--- src/rtl/dma_gic_pkg.sv ---
// Shared constants for the DMA GIC interrupt receiver: line count, register
// offsets and the default per-line counter width.
package dma_gic_pkg;

  localparam int unsigned NUM_IRQ   = 3;
  localparam int unsigned CNT_W_DEF = 8;
  localparam int unsigned ADDR_W    = 5;
  localparam int unsigned DATA_W    = 32;

  localparam logic [ADDR_W-1:0] OFF_STATUS = 5'h00;
  localparam logic [ADDR_W-1:0] OFF_ENABLE = 5'h04;
  localparam logic [ADDR_W-1:0] OFF_MODE   = 5'h08;
  localparam logic [ADDR_W-1:0] OFF_COUNT  = 5'h0C;
  localparam logic [ADDR_W-1:0] OFF_RAW    = 5'h10;

  // Word match on a byte address; the two byte-lane bits are ignored.
  function automatic logic addr_hit(input logic [ADDR_W-1:0] addr,
                                    input logic [ADDR_W-1:0] off);
    return addr[ADDR_W-1:2] == off[ADDR_W-1:2];
  endfunction

endpackage

--- src/rtl/dma_pcie_gic_if.sv ---
// Interrupt lines from the DMA engine, synchronous to the receiver clock.
interface dma_pcie_gic_if;
  import dma_gic_pkg::*;

  logic [NUM_IRQ-1:0] interrupt;

  modport s (input interrupt);
  modport m (output interrupt);
endinterface

--- src/rtl/dma_gic_irq_line.sv ---
// One interrupt line: input staging, rising-edge detect, sticky pending bit
// and a saturating, read-clearable event counter.
module dma_gic_irq_line #(
  parameter int unsigned CNT_W = dma_gic_pkg::CNT_W_DEF
) (
  input  logic             clk,
  input  logic             rst,
  input  logic             irq_i,
  input  logic             mode_i,
  input  logic             pend_clr_i,
  input  logic             cnt_clr_i,
  output logic             s1_o,
  output logic             pend_o,
  output logic [CNT_W-1:0] cnt_o
);

  localparam logic [CNT_W-1:0] CNT_MAX = '1;

  logic             s1_q;
  logic             prev_q;
  logic             pend_q;
  logic             pend_d;
  logic             rise;
  logic             set;
  logic [CNT_W-1:0] cnt_q;
  logic [CNT_W-1:0] cnt_d;

  assign rise = s1_q & ~prev_q;
  assign set  = mode_i ? rise : s1_q;

  // Set beats a coincident clear; a rise during a read-clear counts as one.
  always_comb begin
    pend_d = pend_q;
    cnt_d  = cnt_q;
    if (pend_clr_i) begin
      pend_d = 1'b0;
    end
    if (set) begin
      pend_d = 1'b1;
    end
    if (cnt_clr_i) begin
      cnt_d = rise ? CNT_W'(1) : '0;
    end else if (rise && (cnt_q != CNT_MAX)) begin
      cnt_d = cnt_q + CNT_W'(1);
    end
  end

  always_ff @(posedge clk) begin
    if (rst) begin
      s1_q   <= 1'b0;
      prev_q <= 1'b0;
      pend_q <= 1'b0;
      cnt_q  <= '0;
    end else begin
      s1_q   <= irq_i;
      prev_q <= s1_q;
      pend_q <= pend_d;
      cnt_q  <= cnt_d;
    end
  end

  assign s1_o   = s1_q;
  assign pend_o = pend_q;
  assign cnt_o  = cnt_q;

endmodule

--- src/rtl/dma_gic_irq_rx.sv ---
// DMA GIC interrupt receiver: per-line capture, register file and the
// masked level interrupt to the processor.
module dma_gic_irq_rx
  import dma_gic_pkg::*;
#(
  parameter int unsigned        CNT_W    = CNT_W_DEF,
  parameter logic [NUM_IRQ-1:0] MODE_RST = 3'b111
) (
  input  logic              clk,
  input  logic              rst,
  dma_pcie_gic_if.s         gic,
  input  logic              reg_wr_en,
  input  logic              reg_rd_en,
  input  logic [ADDR_W-1:0] reg_addr,
  input  logic [DATA_W-1:0] reg_wdata,
  output logic [DATA_W-1:0] reg_rdata,
  output logic              reg_rd_vld,
  output logic              irq_o
);

  logic [NUM_IRQ-1:0]       s1;
  logic [NUM_IRQ-1:0]       pend;
  logic [NUM_IRQ-1:0]       pend_clr;
  logic [NUM_IRQ*CNT_W-1:0] cnt_vec;
  logic                     cnt_clr;

  logic [NUM_IRQ-1:0] enable_q;
  logic [NUM_IRQ-1:0] enable_d;
  logic [NUM_IRQ-1:0] mode_q;
  logic [NUM_IRQ-1:0] mode_d;
  logic [DATA_W-1:0]  rd_mux;
  logic [DATA_W-1:0]  rdata_q;
  logic [DATA_W-1:0]  rdata_d;
  logic               rd_vld_q;
  logic               rd_vld_d;
  logic               irq_q;
  logic               irq_d;
  logic               unused_bits;

  assign unused_bits = ^{reg_addr[1:0], reg_wdata[DATA_W-1:NUM_IRQ]};

  assign pend_clr = (reg_wr_en && addr_hit(reg_addr, OFF_STATUS)) ?
                    reg_wdata[NUM_IRQ-1:0] : '0;
  assign cnt_clr  = reg_rd_en && addr_hit(reg_addr, OFF_COUNT);

  for (genvar i = 0; i < NUM_IRQ; i++) begin : g_line
    dma_gic_irq_line #(.CNT_W(CNT_W)) u_line (
      .clk        (clk),
      .rst        (rst),
      .irq_i      (gic.interrupt[i]),
      .mode_i     (mode_q[i]),
      .pend_clr_i (pend_clr[i]),
      .cnt_clr_i  (cnt_clr),
      .s1_o       (s1[i]),
      .pend_o     (pend[i]),
      .cnt_o      (cnt_vec[i*CNT_W +: CNT_W])
    );
  end

  // Reads sample pre-write register contents, so a same-cycle write is invisible.
  always_comb begin
    enable_d = enable_q;
    mode_d   = mode_q;
    rd_mux   = '0;
    if (reg_wr_en && addr_hit(reg_addr, OFF_ENABLE)) begin
      enable_d = reg_wdata[NUM_IRQ-1:0];
    end
    if (reg_wr_en && addr_hit(reg_addr, OFF_MODE)) begin
      mode_d = reg_wdata[NUM_IRQ-1:0];
    end
    if (addr_hit(reg_addr, OFF_STATUS)) begin
      rd_mux = DATA_W'(pend);
    end else if (addr_hit(reg_addr, OFF_ENABLE)) begin
      rd_mux = DATA_W'(enable_q);
    end else if (addr_hit(reg_addr, OFF_MODE)) begin
      rd_mux = DATA_W'(mode_q);
    end else if (addr_hit(reg_addr, OFF_COUNT)) begin
      rd_mux = DATA_W'(cnt_vec);
    end else if (addr_hit(reg_addr, OFF_RAW)) begin
      rd_mux = DATA_W'(s1);
    end
    rdata_d  = reg_rd_en ? rd_mux : '0;
    rd_vld_d = reg_rd_en;
    irq_d    = |(pend & enable_q);
  end

  always_ff @(posedge clk) begin
    if (rst) begin
      enable_q <= '0;
      mode_q   <= MODE_RST;
      rdata_q  <= '0;
      rd_vld_q <= 1'b0;
      irq_q    <= 1'b0;
    end else begin
      enable_q <= enable_d;
      mode_q   <= mode_d;
      rdata_q  <= rdata_d;
      rd_vld_q <= rd_vld_d;
      irq_q    <= irq_d;
    end
  end

  assign reg_rdata  = rdata_q;
  assign reg_rd_vld = rd_vld_q;
  assign irq_o      = irq_q;

endmodule
--- src/flat_wrapper.sv ---
// flat-port wrapper written by rule: the top's interface ports become plain ports
module dma_gic_irq_rx_flat import dma_gic_pkg::*;
#(
  parameter int unsigned        CNT_W    = CNT_W_DEF,
  parameter logic [NUM_IRQ-1:0] MODE_RST = 3'b111
)
  (clk, rst, reg_wr_en, reg_rd_en, reg_addr, reg_wdata, reg_rdata, reg_rd_vld, irq_o, gic_interrupt);
  dma_pcie_gic_if gic_i ();
  input  logic clk;
  input  logic rst;
  input  logic reg_wr_en;
  input  logic reg_rd_en;
  input  logic [ADDR_W-1:0] reg_addr;
  input  logic [DATA_W-1:0] reg_wdata;
  output logic [DATA_W-1:0] reg_rdata;
  output logic reg_rd_vld;
  output logic irq_o;
  input wire logic [$bits(gic_i.interrupt)-1:0] gic_interrupt;
  assign gic_i.interrupt = gic_interrupt;
  dma_gic_irq_rx #(.CNT_W(CNT_W), .MODE_RST(MODE_RST)) u_core (.clk(clk), .rst(rst), .gic(gic_i), .reg_wr_en(reg_wr_en), .reg_rd_en(reg_rd_en), .reg_addr(reg_addr), .reg_wdata(reg_wdata), .reg_rdata(reg_rdata), .reg_rd_vld(reg_rd_vld), .irq_o(irq_o));
endmodule
--- config.mk ---
export PLATFORM = asap7
export DESIGN_NAME = dma_gic_irq_rx_flat
export DESIGN_NICKNAME = d
export VERILOG_FILES = /design/src/rtl/dma_gic_pkg.sv /design/src/rtl/dma_pcie_gic_if.sv /design/src/rtl/dma_gic_irq_line.sv /design/src/rtl/dma_gic_irq_rx.sv /design/src/flat_wrapper.sv
export SDC_FILE = /design/constraint.sdc
export NUM_CORES = 1
export LEC_CHECK = 0
export BUFFER_PORTS_ARGS = -buffer_cell BUFx2_ASAP7_75t_R
export CORE_ASPECT_RATIO = 1.25
export CORE_MARGIN = 2
export CORE_UTILIZATION = 50
export CORNER = BC
export CTS_CLUSTER_DIAMETER = 20
export DETAILED_ROUTE_END_ITERATION = 10
export HOLD_SLACK_MARGIN = 2.0
export PLACE_DENSITY = 0.76
export SLEW_MARGIN = 15
export SYNTH_ARGS = -nofsm -noshare
export SYNTH_HDL_FRONTEND = slang
export SYNTH_HIERARCHICAL = 1
export SYNTH_MINIMUM_KEEP_SIZE = 0
export SYNTH_SLANG_ARGS = --single-unit
--- constraint.sdc ---
# times in ps, capacitances in fF
create_clock -name clk -period 460 [get_ports clk]
set_clock_uncertainty 5 [all_clocks]
set_input_delay 46 -clock clk [delete_from_list [all_inputs] [get_ports clk]]
set_output_delay 46 -clock clk [all_outputs]
set_load 3 [all_outputs]
Word level (Yosys, flattened, before mapping)

Index checks and enable logic that the tools add are counted.

Flip-flop bits (word level): 73
Bits of input ports: 44
Output and inout port bits: 34

Add/sub/neg operators: 3
Eq/ne operators: 7
Multiplexer cells: 24
Bitwise logic cells: 8
Reductions and logical operators: 18

Operator list:

| cell                  | count |
|---|---|
| $mux W8               | 6 |
| $add A8 B1 Y8 const B | 3 |
| $mux W24              | 1 |
| $ne A8 B8 Y1 const B  | 3 |
| $mux W3               | 5 |
| $mux W1               | 12 |
| $reduce_bool A2 Y1    | 6 |
| $logic_and A1 B1 Y1   | 7 |
| $eq A3 B2 Y1 const B  | 2 |
| $reduce_or A6 Y1      | 1 |
| $reduce_or A5 Y1      | 1 |
| $not A1 Y1            | 4 |
| $and A1 B1 Y1         | 3 |
| $and A3 B3 Y3         | 1 |
| $eq A3 B1 Y1 const B  | 1 |
| $eq A3 B3 Y1 const B  | 1 |
| $logic_not A3 Y1      | 1 |
| $reduce_or A3 Y1      | 1 |
| $reduce_or A2 Y1      | 1 |

Depth between registers and ports, before layout

Gate-level depths: netlist of run 1.

Word-level depth: 6
Gate-level depth with buffers: 7
Gate-level depth less buffers: 6

Modules after synthesis

Netlist of run 1, hierarchy kept.

Modules (own cells, without submodules):

| module           | instances | cells each | area each (µm²) | sequential area each (µm²) |
|---|---|---|---|---|
| dma_gic_irq_line | 3         | 62         | 7.363           | 3.208 |
| dma_gic_irq_rx   | 1         | 147        | 18.473          | 9.331 |

Worst setup path before layout of run 1

Ideal clock, no wire load.

Path kind: input -> register
Start point: in reg_addr[4]
End point: reg u_core.g_line[0].u_line.cnt_q[3]
Library setup time: 10.2 ps
Arrival time: 180.3 ps
Path slack: 264.5 ps
Stages on the path: 6
Cells stage by stage: INVx3 AND3x2 BUFx3 AND2x2 NOR2x1 OA211x2

Word-level cells in the longest chain between the ends: 3

Ends and longest elaborated chain:

| item                                          | line                   | text |
|---|---|---|
| start, declared                               | flat_wrapper.sv:13     | `input logic [ADDR_W-1:0] reg_addr;` |
| $eq A3 B2 Y1 *                                | dma_gic_pkg.sv:19      | `return addr[ADDR_W-1:2] == off[ADDR_W-1:2];` |
| $logic_and A1 B1 Y1 *                         | dma_gic_irq_rx.sv:44   | `assign cnt_clr = reg_rd_en && addr_hit(reg_addr, OFF_COUNT);` |
| via u_core.cnt_clr                            | dma_gic_irq_rx.sv:25   | `logic cnt_clr;` |
| $mux W8 or $reduce_bool A2 Y1 (tied branches) | -                      |  |
| end signal, assigned                          | dma_gic_irq_line.sv:58 | `cnt_q <= cnt_d;` |
| end, declared                                 | dma_gic_irq_line.sv:25 | `logic [CNT_W-1:0] cnt_q;` |

The timed path passes the listed nets; every way through them passes the cells marked *.
A chain may end at the register's enable or synchronous reset.

Worst setup path after layout of run 1

Start point: in reg_addr[4]
End point: reg u_core.g_line[1].u_line.cnt_q[3]

Word-level cells in the longest chain between the ends: 3

Ends and longest elaborated chain:

| item                                          | line |
|---|---|
| $eq A3 B2 Y1 *                                | dma_gic_pkg.sv:19 |
| $logic_and A1 B1 Y1 *                         | dma_gic_irq_rx.sv:44 |
| via u_core.cnt_clr                            | dma_gic_irq_rx.sv:25 |
| $mux W8 or $reduce_bool A2 Y1 (tied branches) | - |
| end signal, assigned                          | dma_gic_irq_line.sv:58 |
| end, declared                                 | dma_gic_irq_line.sv:25 |

Marks and branches as above.

==> results of run 1 <==
## how the worst max path moves through the flow
| stage | depth (start not counted) | start | slack (ps) | to |
|---|---|---|---|---|
| 2_1_floorplan | 6 | reg_addr[4] | 264 | u_core/g_line[0].u_line/cnt_o[3]$_SDFFE_PP0P_ |
| 6_report | 6 | reg_addr[4] | 269 | u_core/g_line[1].u_line/cnt_o[3]$_SDFFE_PP0P_ |
| 4_1_cts | 6 | reg_addr[4] | 270 | u_core/g_line[1].u_line/cnt_o[3]$_SDFFE_PP0P_ |
| 3_3_place_gp | 6 | reg_addr[4] | 217 | u_core/g_line[1].u_line/cnt_o[3]$_SDFFE_PP0P_ |
| 5_1_grt | 6 | reg_addr[4] | 266 | u_core/g_line[1].u_line/cnt_o[3]$_SDFFE_PP0P_ |
| 3_5_place_dp | 6 | reg_addr[4] | 216 | u_core/g_line[1].u_line/cnt_o[3]$_SDFFE_PP0P_ |
## power by group
group / switching, W / internal [W] / leakage [nW]
clock: 0.0000740 / 0.0000784 / 1.26
combinational: 0.0000185 / 0.0000117 / 15.8
sequential: 0.00000367 / 0.000216 / 10.6
total: 0.0000962 / 0.000306 / 27.6
## sequential cells by signal (all words and copies together), names as in the netlist
| name | cells |
|---|---|
| u_core/reg_rdata | 24 |
| u_core/g_line.u_line/cnt_o | 24 |
| u_core/g_line.u_line/pend_o | 3 |
| u_core/irq_o | 1 |
| u_core/mode_q | 3 |
| u_core/g_line.u_line/prev_q | 3 |
| u_core/reg_rd_vld | 1 |
| u_core/enable_q | 3 |
| u_core/g_line.u_line/s1_o | 3 |
## timing repair
| item | in CTS | in global routing |
|---|---|---|
| hold buffers | 0 | 2 |
| hold endpoints to repair | 0 | 2 |
| resized for setup | 0 | 0 |
## per-stage QoR
step	total power, W	utilization [%]	hold slack [ps]	setup slack [ps]
2_1_floorplan	0.0002531	-	37.60	264.5
3_3_place_gp	0.0002573	57.41	40.60	217.1
3_5_place_dp	0.0002576	57.41	40.53	216.1
4_1_cts	0.0004028	59.46	3.438	270.3
5_1_grt	0.0004118	59.65	2.156	265.7
6_report	0.0004019	59.65	5.573	268.5
## cell type report
type	instances	area (µm²)	share of cell area (%)
clock inverters	1	0.07290	0.1573
clock buffers	13	1.516	3.273
multi-input cells	176	17.04	36.78
tie cells	8	0.3499	0.7552
well taps	72	2.100	4.531
inverters	76	3.383	7.300
repair buffers	40	2.916	6.293
flip-flops and latches	65	18.95	40.91
## cell usage after synthesis (all sizes together)
library cell | instances | share of area (%)
TIELO | 1 | 0.11
AOI21 | 3 | 0.86
NOR2 | 19 | 4.1
DFFHQN | 65 | 47
AO32 | 3 | 0.86
AND2 | 16 | 3.6
OR4 | 8 | 2.1
AND3 | 33 | 7.3
OR3 | 15 | 3.2
INV | 76 | 8.3
AO211 | 1 | 0.58
OA211 | 12 | 3.5
BUF | 15 | 2.8
AND4 | 9 | 2.3
AO21 | 18 | 4.0
OR2 | 6 | 1.3
OR5 | 3 | 0.86
NAND2 | 18 | 3.9
OAI21 | 3 | 0.86
AO222 | 3 | 1.3
OA21 | 6 | 1.5
## metal layers
| metal | up-vias | track usage (%) | part of all wire (%) |
|---|---|---|---|
| M1 | 1154 | - | - |
| M2 | 1383 | 9.825 | 41 |
| M3 | 119 | 9.943 | 48 |
| M4 | 29 | 2.491 | 7.5 |
| M5 | 0 | 1.738 | 3.1 |
| M6 | 0 | 0 | 0 |
| M7 | - | 0 | 0 |
## worst max-delay path, stage by stage
cell and delay (ps):
BUFx2 17, INVx3 11, AND3x2 44, AND2x2 36
NOR2x1 28, OA211x2 39
## cells by family (layout without fill, tap and decap cells)
logic type | count (synthesis) | after routing | share of synthesized area (%)
flip-flops | 65 | 65 | 46.73
AND/OR/NAND/NOR | 127 | 127 | 28.61
AO/OA/AOI/OAI | 49 | 49 | 13.41
other | 1 | 8 | 0.1078
buffers and inverters | 91 | 130 | 11.14
==> results, run 1 <==
- The HPWL after detailed placement is 529.9 µm.
- The data required time at the worst endpoint is 497 ps.
- In the final design database the tool counted 420 nets.
- The sum of M3 wire segment lengths after detailed routing is 327 µm.
- The post-placement cell count is 435.
- The number of fill cells in the layout is 414.
- Summed over all nets, wire length on M4 after detailed routing comes to 51 µm.
- The area inside the core boundary is 77.68 µm².
- The final total negative setup slack is 0 ps.
- Synthesis inferred 65 register bits.
- For this block, wires on M2 add up to 280 µm.
- Counting every sink on the clock net gives 65.
- The via count of the first global-routing pass is 2,505.
- The combined area of all synthesized cells is 40.56 µm².
- The area growth from synthesis to layout is 14.23%.
- The clock latency at the later pin of the worst-skew pair is 44 ps.
- The endpoint identified for the worst register-to-register timing path is u_core/g_line[1].u_line/cnt_o[6]$_SDFFE_PP0P_.
- The average vias per placed instance is 5.953.
- The number of buffers inserted by post-CTS setup repair is 0.
- The worst setup path is launched from an input port.
- CTS built an H-tree with a depth of 3.
- The wire length after detailed routing is 681 µm.
- The clock tree root driver cell is BUFx2.
- The worst register-to-register path begins at u_core/g_line[1].u_line/cnt_o[0]$_SDFFE_PP0P_.
- The detailed router finished its first iteration with 73 violations.
- Setup repair after global routing left no endpoint under its margin.
- The worst pin sits at a relative slew slack of 77.45%.
- The count of nets left with antenna violations once routing finished came out at 0.
- The floorplan step defined a die boundary enclosing 169.6 µm².
- In this run the most critical hold path is launched from gic_interrupt[1].
- Global routing finished with a remaining overflow of 0.
- In the finished design, the share of the clock period the worst path needs comes to 41.62%.
- The maximum number of pins on one net before global-route repair is 28.
- The clock period minus final worst setup slack is 191.5 ps.
- The peak fanout along the critical path is 25.
- The static leakage power is 27.63 nW.
- The gate count of the mapped netlist is 333.
- The first global-routing pass estimated 1.101 mm of wire.
- The sequential share of the synthesized area is 46.73%.
- Each instance of the synthesized netlist takes up on average 0.1218 µm².
- Buffers inserted during clock tree synthesis total 9.
- The max-slew violation count is 0.
- The setup check on the worst reg-to-reg path leaves a slack of 283 ps.
- The longest clock path from root to sink contains 2 buffers.
- The transition time at the pin with the least slew margin is 72.17 ps.
- The length of the first detailed-routing pass in iterations is 4.
- The category of the most critical setup path is in -> reg.
- Static timing analysis puts the maximum clock frequency at 5.223 GHz.
- The number of warnings issued by yosys is 36.
- VDD sags by at most 0.002845 V.
- The detailed-route DRC error count is 0.
- Setup violations remaining at the end of the flow were counted as 0.
- The post-route non-filler standard cell count is 451.
- At the end of routability-driven placement, the weighted congestion stood at 0.5565.
- The die is 12.06 µm wide.
- Leaving out fill and tap cells, the most frequent cells in the layout are INVx1 (73), DFFHQNx1 (65), BUFx2 (50).
- 0 antenna diodes ended up in the layout.
- The worst hold path passes through 2 cells.
- The netlist uses 28 different library cells.
- The die span in y is 14.07 µm.
- After detailed routing, the average wire length per cell comes to 1.510 µm.
- The clock transition at the registers of the reported paths is 24 ps.
- The worst hold path terminates at u_core/g_line[1].u_line/s1_o$_SDFF_PP0_.
- The worst hold path belongs to the class in -> reg.
- The CTS tree is done.
- Global routing consumed, over all layers together, 4.918% of the routing resources.
- The number of maximum-capacitance constraint violations is 0.
- In this run the power density over the cells is 8673 mW/mm².
- The total cell area at the placement stage is 44.60 µm².
- The ratio of cells with drive above 1 in the final layout is 29.29%.
- The arrival time of the worst setup path is 228 ps.
- After floorplanning, the core was divided into 36 placement rows.
- The initial utilization of the core area, before any placement, comes to 52.22%.
- For this design the top-level I/O count stands at 78.
- The flow ran to the end, and the final reports show no timing, DRC or antenna violations.
- The final non-filler cell area is 46.34 µm².
- The library cell used most frequently in the layout, excluding fill and tap cells, is INVx1.
- The detailed router placed 2,685 vias in this run.
- The number of cells traversed by the worst register-to-register path is 4.
- The kind of end point of the critical path is a flop.
- The number of failing hold endpoints at the final stage came to 0.
- The count of input and output buffers is 38.
(Power assumes the default switching activity.)
==> run 2: changes to the inputs <==
==> constraint.sdc (replaced) <==
# times in ps, capacitances in fF
create_clock -name clk -period 180 [get_ports clk]
set_clock_uncertainty 5 [all_clocks]
set_input_delay 18 -clock clk [delete_from_list [all_inputs] [get_ports clk]]
set_output_delay 18 -clock clk [all_outputs]
set_load 3 [all_outputs]
==> results, run 2 (synthesis results as in run 1) <==
- The number of cells traversed by the worst register-to-register path was 4 (unchanged).
- The count of input and output buffers came to 38 (unchanged).
- The CTS buffer count is 9 (unchanged).
- The worst hold path stage count is 4 (+2).
- The launch instance of the worst min-delay path is rst.
- The max-slew violation count was 0 (unchanged).
- The total global routing track utilization is 5.444% (+0.53 points).
- The final total power is 0.001079 W (+170%).
- Dividing the final minimum period by the clock period gives 93.83%.
- In this run the worst hold path is classified as in -> reg.
- The routability congestion estimate from global placement came to 0.5643 (+1.4%).
- The number of fill cells in the layout is 429 (+3.6%).
- The critical path is of the reg -> reg type.
- The effective utilization at floorplan is 52.22% (unchanged).
- The kind of end point of the critical path is a flop.
- The average vias per placed instance came to 5.895 (-0.98%).
- The die span in y is 14.07 µm (unchanged).
- The number of instances resized during post-cts repair is 0 (unchanged).
- The width of the chip came to 12.06 µm (unchanged).
- The most common cell after layout, fill and taps aside is INVx1.
- Timing would allow up to 5.921 GHz.
- The total power density per cell area came to 21,540 mW/mm² (+150%).
- Setup repair after global routing left no endpoint under its margin.
- The worst reg-to-reg setup slack is 11 ps (-272 ps).
- The maximum number of pins on one net before global-route repair is 25 (-11%).
- The data required time at the worst endpoint is 213 ps (-284 ps).
- The count of vias placed by the detailed router is 2,924 (+8.9%).
- The length of the first detailed-routing pass in iterations was 4 (unchanged).
- The CTS tree is done.
- The path with the worst hold slack has its endpoint at u_core/g_line[2].u_line/prev_q$_SDFF_PP0_.
- The via count of the first global-routing pass is 2,763 (+10%).
- The ratio of cells with drive above 1 in the final layout was 36.79% (+7.5 points).
- The flow ran to the end, and the final reports show no timing, DRC or antenna violations.
- The transition time at the pin with the least slew margin is 52.77 ps (-19.40 ps).
- Subtracting the final worst setup slack from the clock period gives 168.9 ps.
- The overall die area came to 169.6 µm² (unchanged).
- The H-tree depth is 3 (unchanged).
- The arrival time of the worst setup path is 202 ps (-26 ps).
- The hold-fix buffer count after cts is 19 (+19).
- The number of failing hold endpoints at the final stage came to 0 (unchanged).
- The detailed-route DRC error count came to 0 (unchanged).
- The count of standard-cell rows is 36 (unchanged).
- The remaining max-slew budget at the tightest pin is 83.51% (+6.1 points).
- The start of the worst register-to-register path is u_core/g_line[1].u_line/cnt_o[4]$_SDFFE_PP0P_.
- The number of failing setup endpoints in the final timing report came to 0 (unchanged).
- In this run the critical register-to-register path is captured at u_core/g_line[1].u_line/cnt_o[6]$_SDFFE_PP0P_.
- The clock transition at the registers of the reported paths is 26 ps (+2 ps).
- The largest stage delay on the critical path is 46 ps (+3 ps).
- The final routed wire length divided by cell count is 1.492 µm (-1.2%).
- The sum of net half-perimeters after detailed placement was 570.5 µm (+7.7%).
- The number of buffers inserted by post-CTS setup repair is 0 (unchanged).
- Relative to the synthesized area, the layout overhead comes to 23.58%.
- The number of sinks handled by clock tree synthesis is 65 (unchanged).
- In this run the clock root is driven by a BUFx2.
- The clock latency at the later pin of the worst-skew pair was 46 ps (+2 ps).
- The slowest library cell on the worst path is DFFHQNx1.
- The buffer depth of the longest clock path is 2 (unchanged).
- The area inside the core boundary was 77.68 µm² (unchanged).
- The worst-case vdd ir drop is 0.006406 V (+130%).
- The number of nets with antenna violations after detailed routing is 0 (unchanged).
- The number of maximum-capacitance constraint violations is 0 (unchanged).
- The post-layout net count came to 463 (+10%).
- The wire length after detailed routing came to 740 µm (+8.7%).
- The final total negative setup slack came to 0 ps (unchanged).
- The initial DRC count was 71 (-2.7%).
- The total overflow reported by the global router is 0 (unchanged).
- The number of ports placed on the die boundary is 78 (unchanged).
- The global-route wire length before repair is 1.236 mm (+12%).
- The peak fanout along the critical path is 3 (-88%).
- The worst setup path is launched from a flop.
- The number of diodes is 0 (unchanged).
- The static leakage power is 31.96 nW (+16%).
- The critical path goes through OR5x1, OR4x1, NAND2x1, AND3x2.
- Leaving out fill and tap cells, the most frequent cells in the layout are INVx1 (73), BUFx2 (66), DFFHQNx1 (65).
## run 2: cell count changes in the layout (fill, tap and decap cells not counted)
cell | before | now
INVx3 | 2 | 3
BUFx6f | 0 | 1
INVx5 | 0 | 1
BUFx3 | 0 | 25
INVx6 | 0 | 1
BUFx2 | 50 | 66
## run 2: metrics by stage
step | setup WS, ps | hold slack, ps | instance area (µm²) | utilization, % | std cells
after floorplan | 8.908 | 15.15 | 40.87 | - | 340
after global placement | 10.64 | 26.85 | 46.93 | 60.42 | 461
after detailed placement | 9.159 | 26.85 | 46.93 | 60.42 | 461
after CTS | 12.27 | 2.348 | 50.13 | 64.53 | 496
after global routing | 7.531 | 2.387 | 50.13 | 64.53 | 496
final | 11.10 | 3.258 | 50.13 | 64.53 | 496
## run 2: final cells by class
type	instances	area, µm²	share of cell area, %
clock inverter	4	0.3645	0.7272
clock buffer	12	1.443	2.880
tie	8	0.3499	0.6981
sequential	65	18.95	37.81
inverter	76	3.383	6.748
tap	72	2.100	4.188
timing repair buffer	83	6.488	12.94
multi-input combinational	176	17.04	34.00
## run 2: worst max-delay path: cells and delay by family, from the launching register on
| kind | cells | cell delay, ps |
|---|---|---|
| flip-flops | 1 | 46 |
| AND/OR/NAND/NOR | 4 | 109 |
## run 2: worst max-delay path by stage
stage,end,depth (start not counted),from,slack [ps]
CTS,u_core/g_line[2].u_line/cnt_o[6]$_SDFFE_PP0P_,4,u_core/g_line[2].u_line/cnt_o[3]$_SDFFE_PP0P_,12
floorplan,u_core/g_line[0].u_line/cnt_o[6]$_SDFFE_PP0P_,4,u_core/g_line[0].u_line/cnt_o[0]$_SDFFE_PP0P_,9
global placement,u_core/g_line[1].u_line/cnt_o[3]$_SDFFE_PP0P_,6,reg_addr[4],11
detailed placement,u_core/g_line[1].u_line/cnt_o[3]$_SDFFE_PP0P_,6,reg_addr[4],9
finish,u_core/g_line[1].u_line/cnt_o[6]$_SDFFE_PP0P_,4,u_core/g_line[1].u_line/cnt_o[4]$_SDFFE_PP0P_,11
global route,u_core/g_line[0].u_line/cnt_o[6]$_SDFFE_PP0P_,4,u_core/g_line[0].u_line/cnt_o[4]$_SDFFE_PP0P_,8
## run 2: metal layers
layer	track usage [%]	wire (µm)
M2	11.01	283
M4	2.399	65
M5	1.617	20
M7	0	0
M6	0	0
M3	11.39	371
## run 2: power by group
part,internal (W),switching [W]
Combinational,0.0000432,0.0000550
Sequential,0.000551,0.00000583
Clock,0.000207,0.000217
Total,0.000802,0.000278
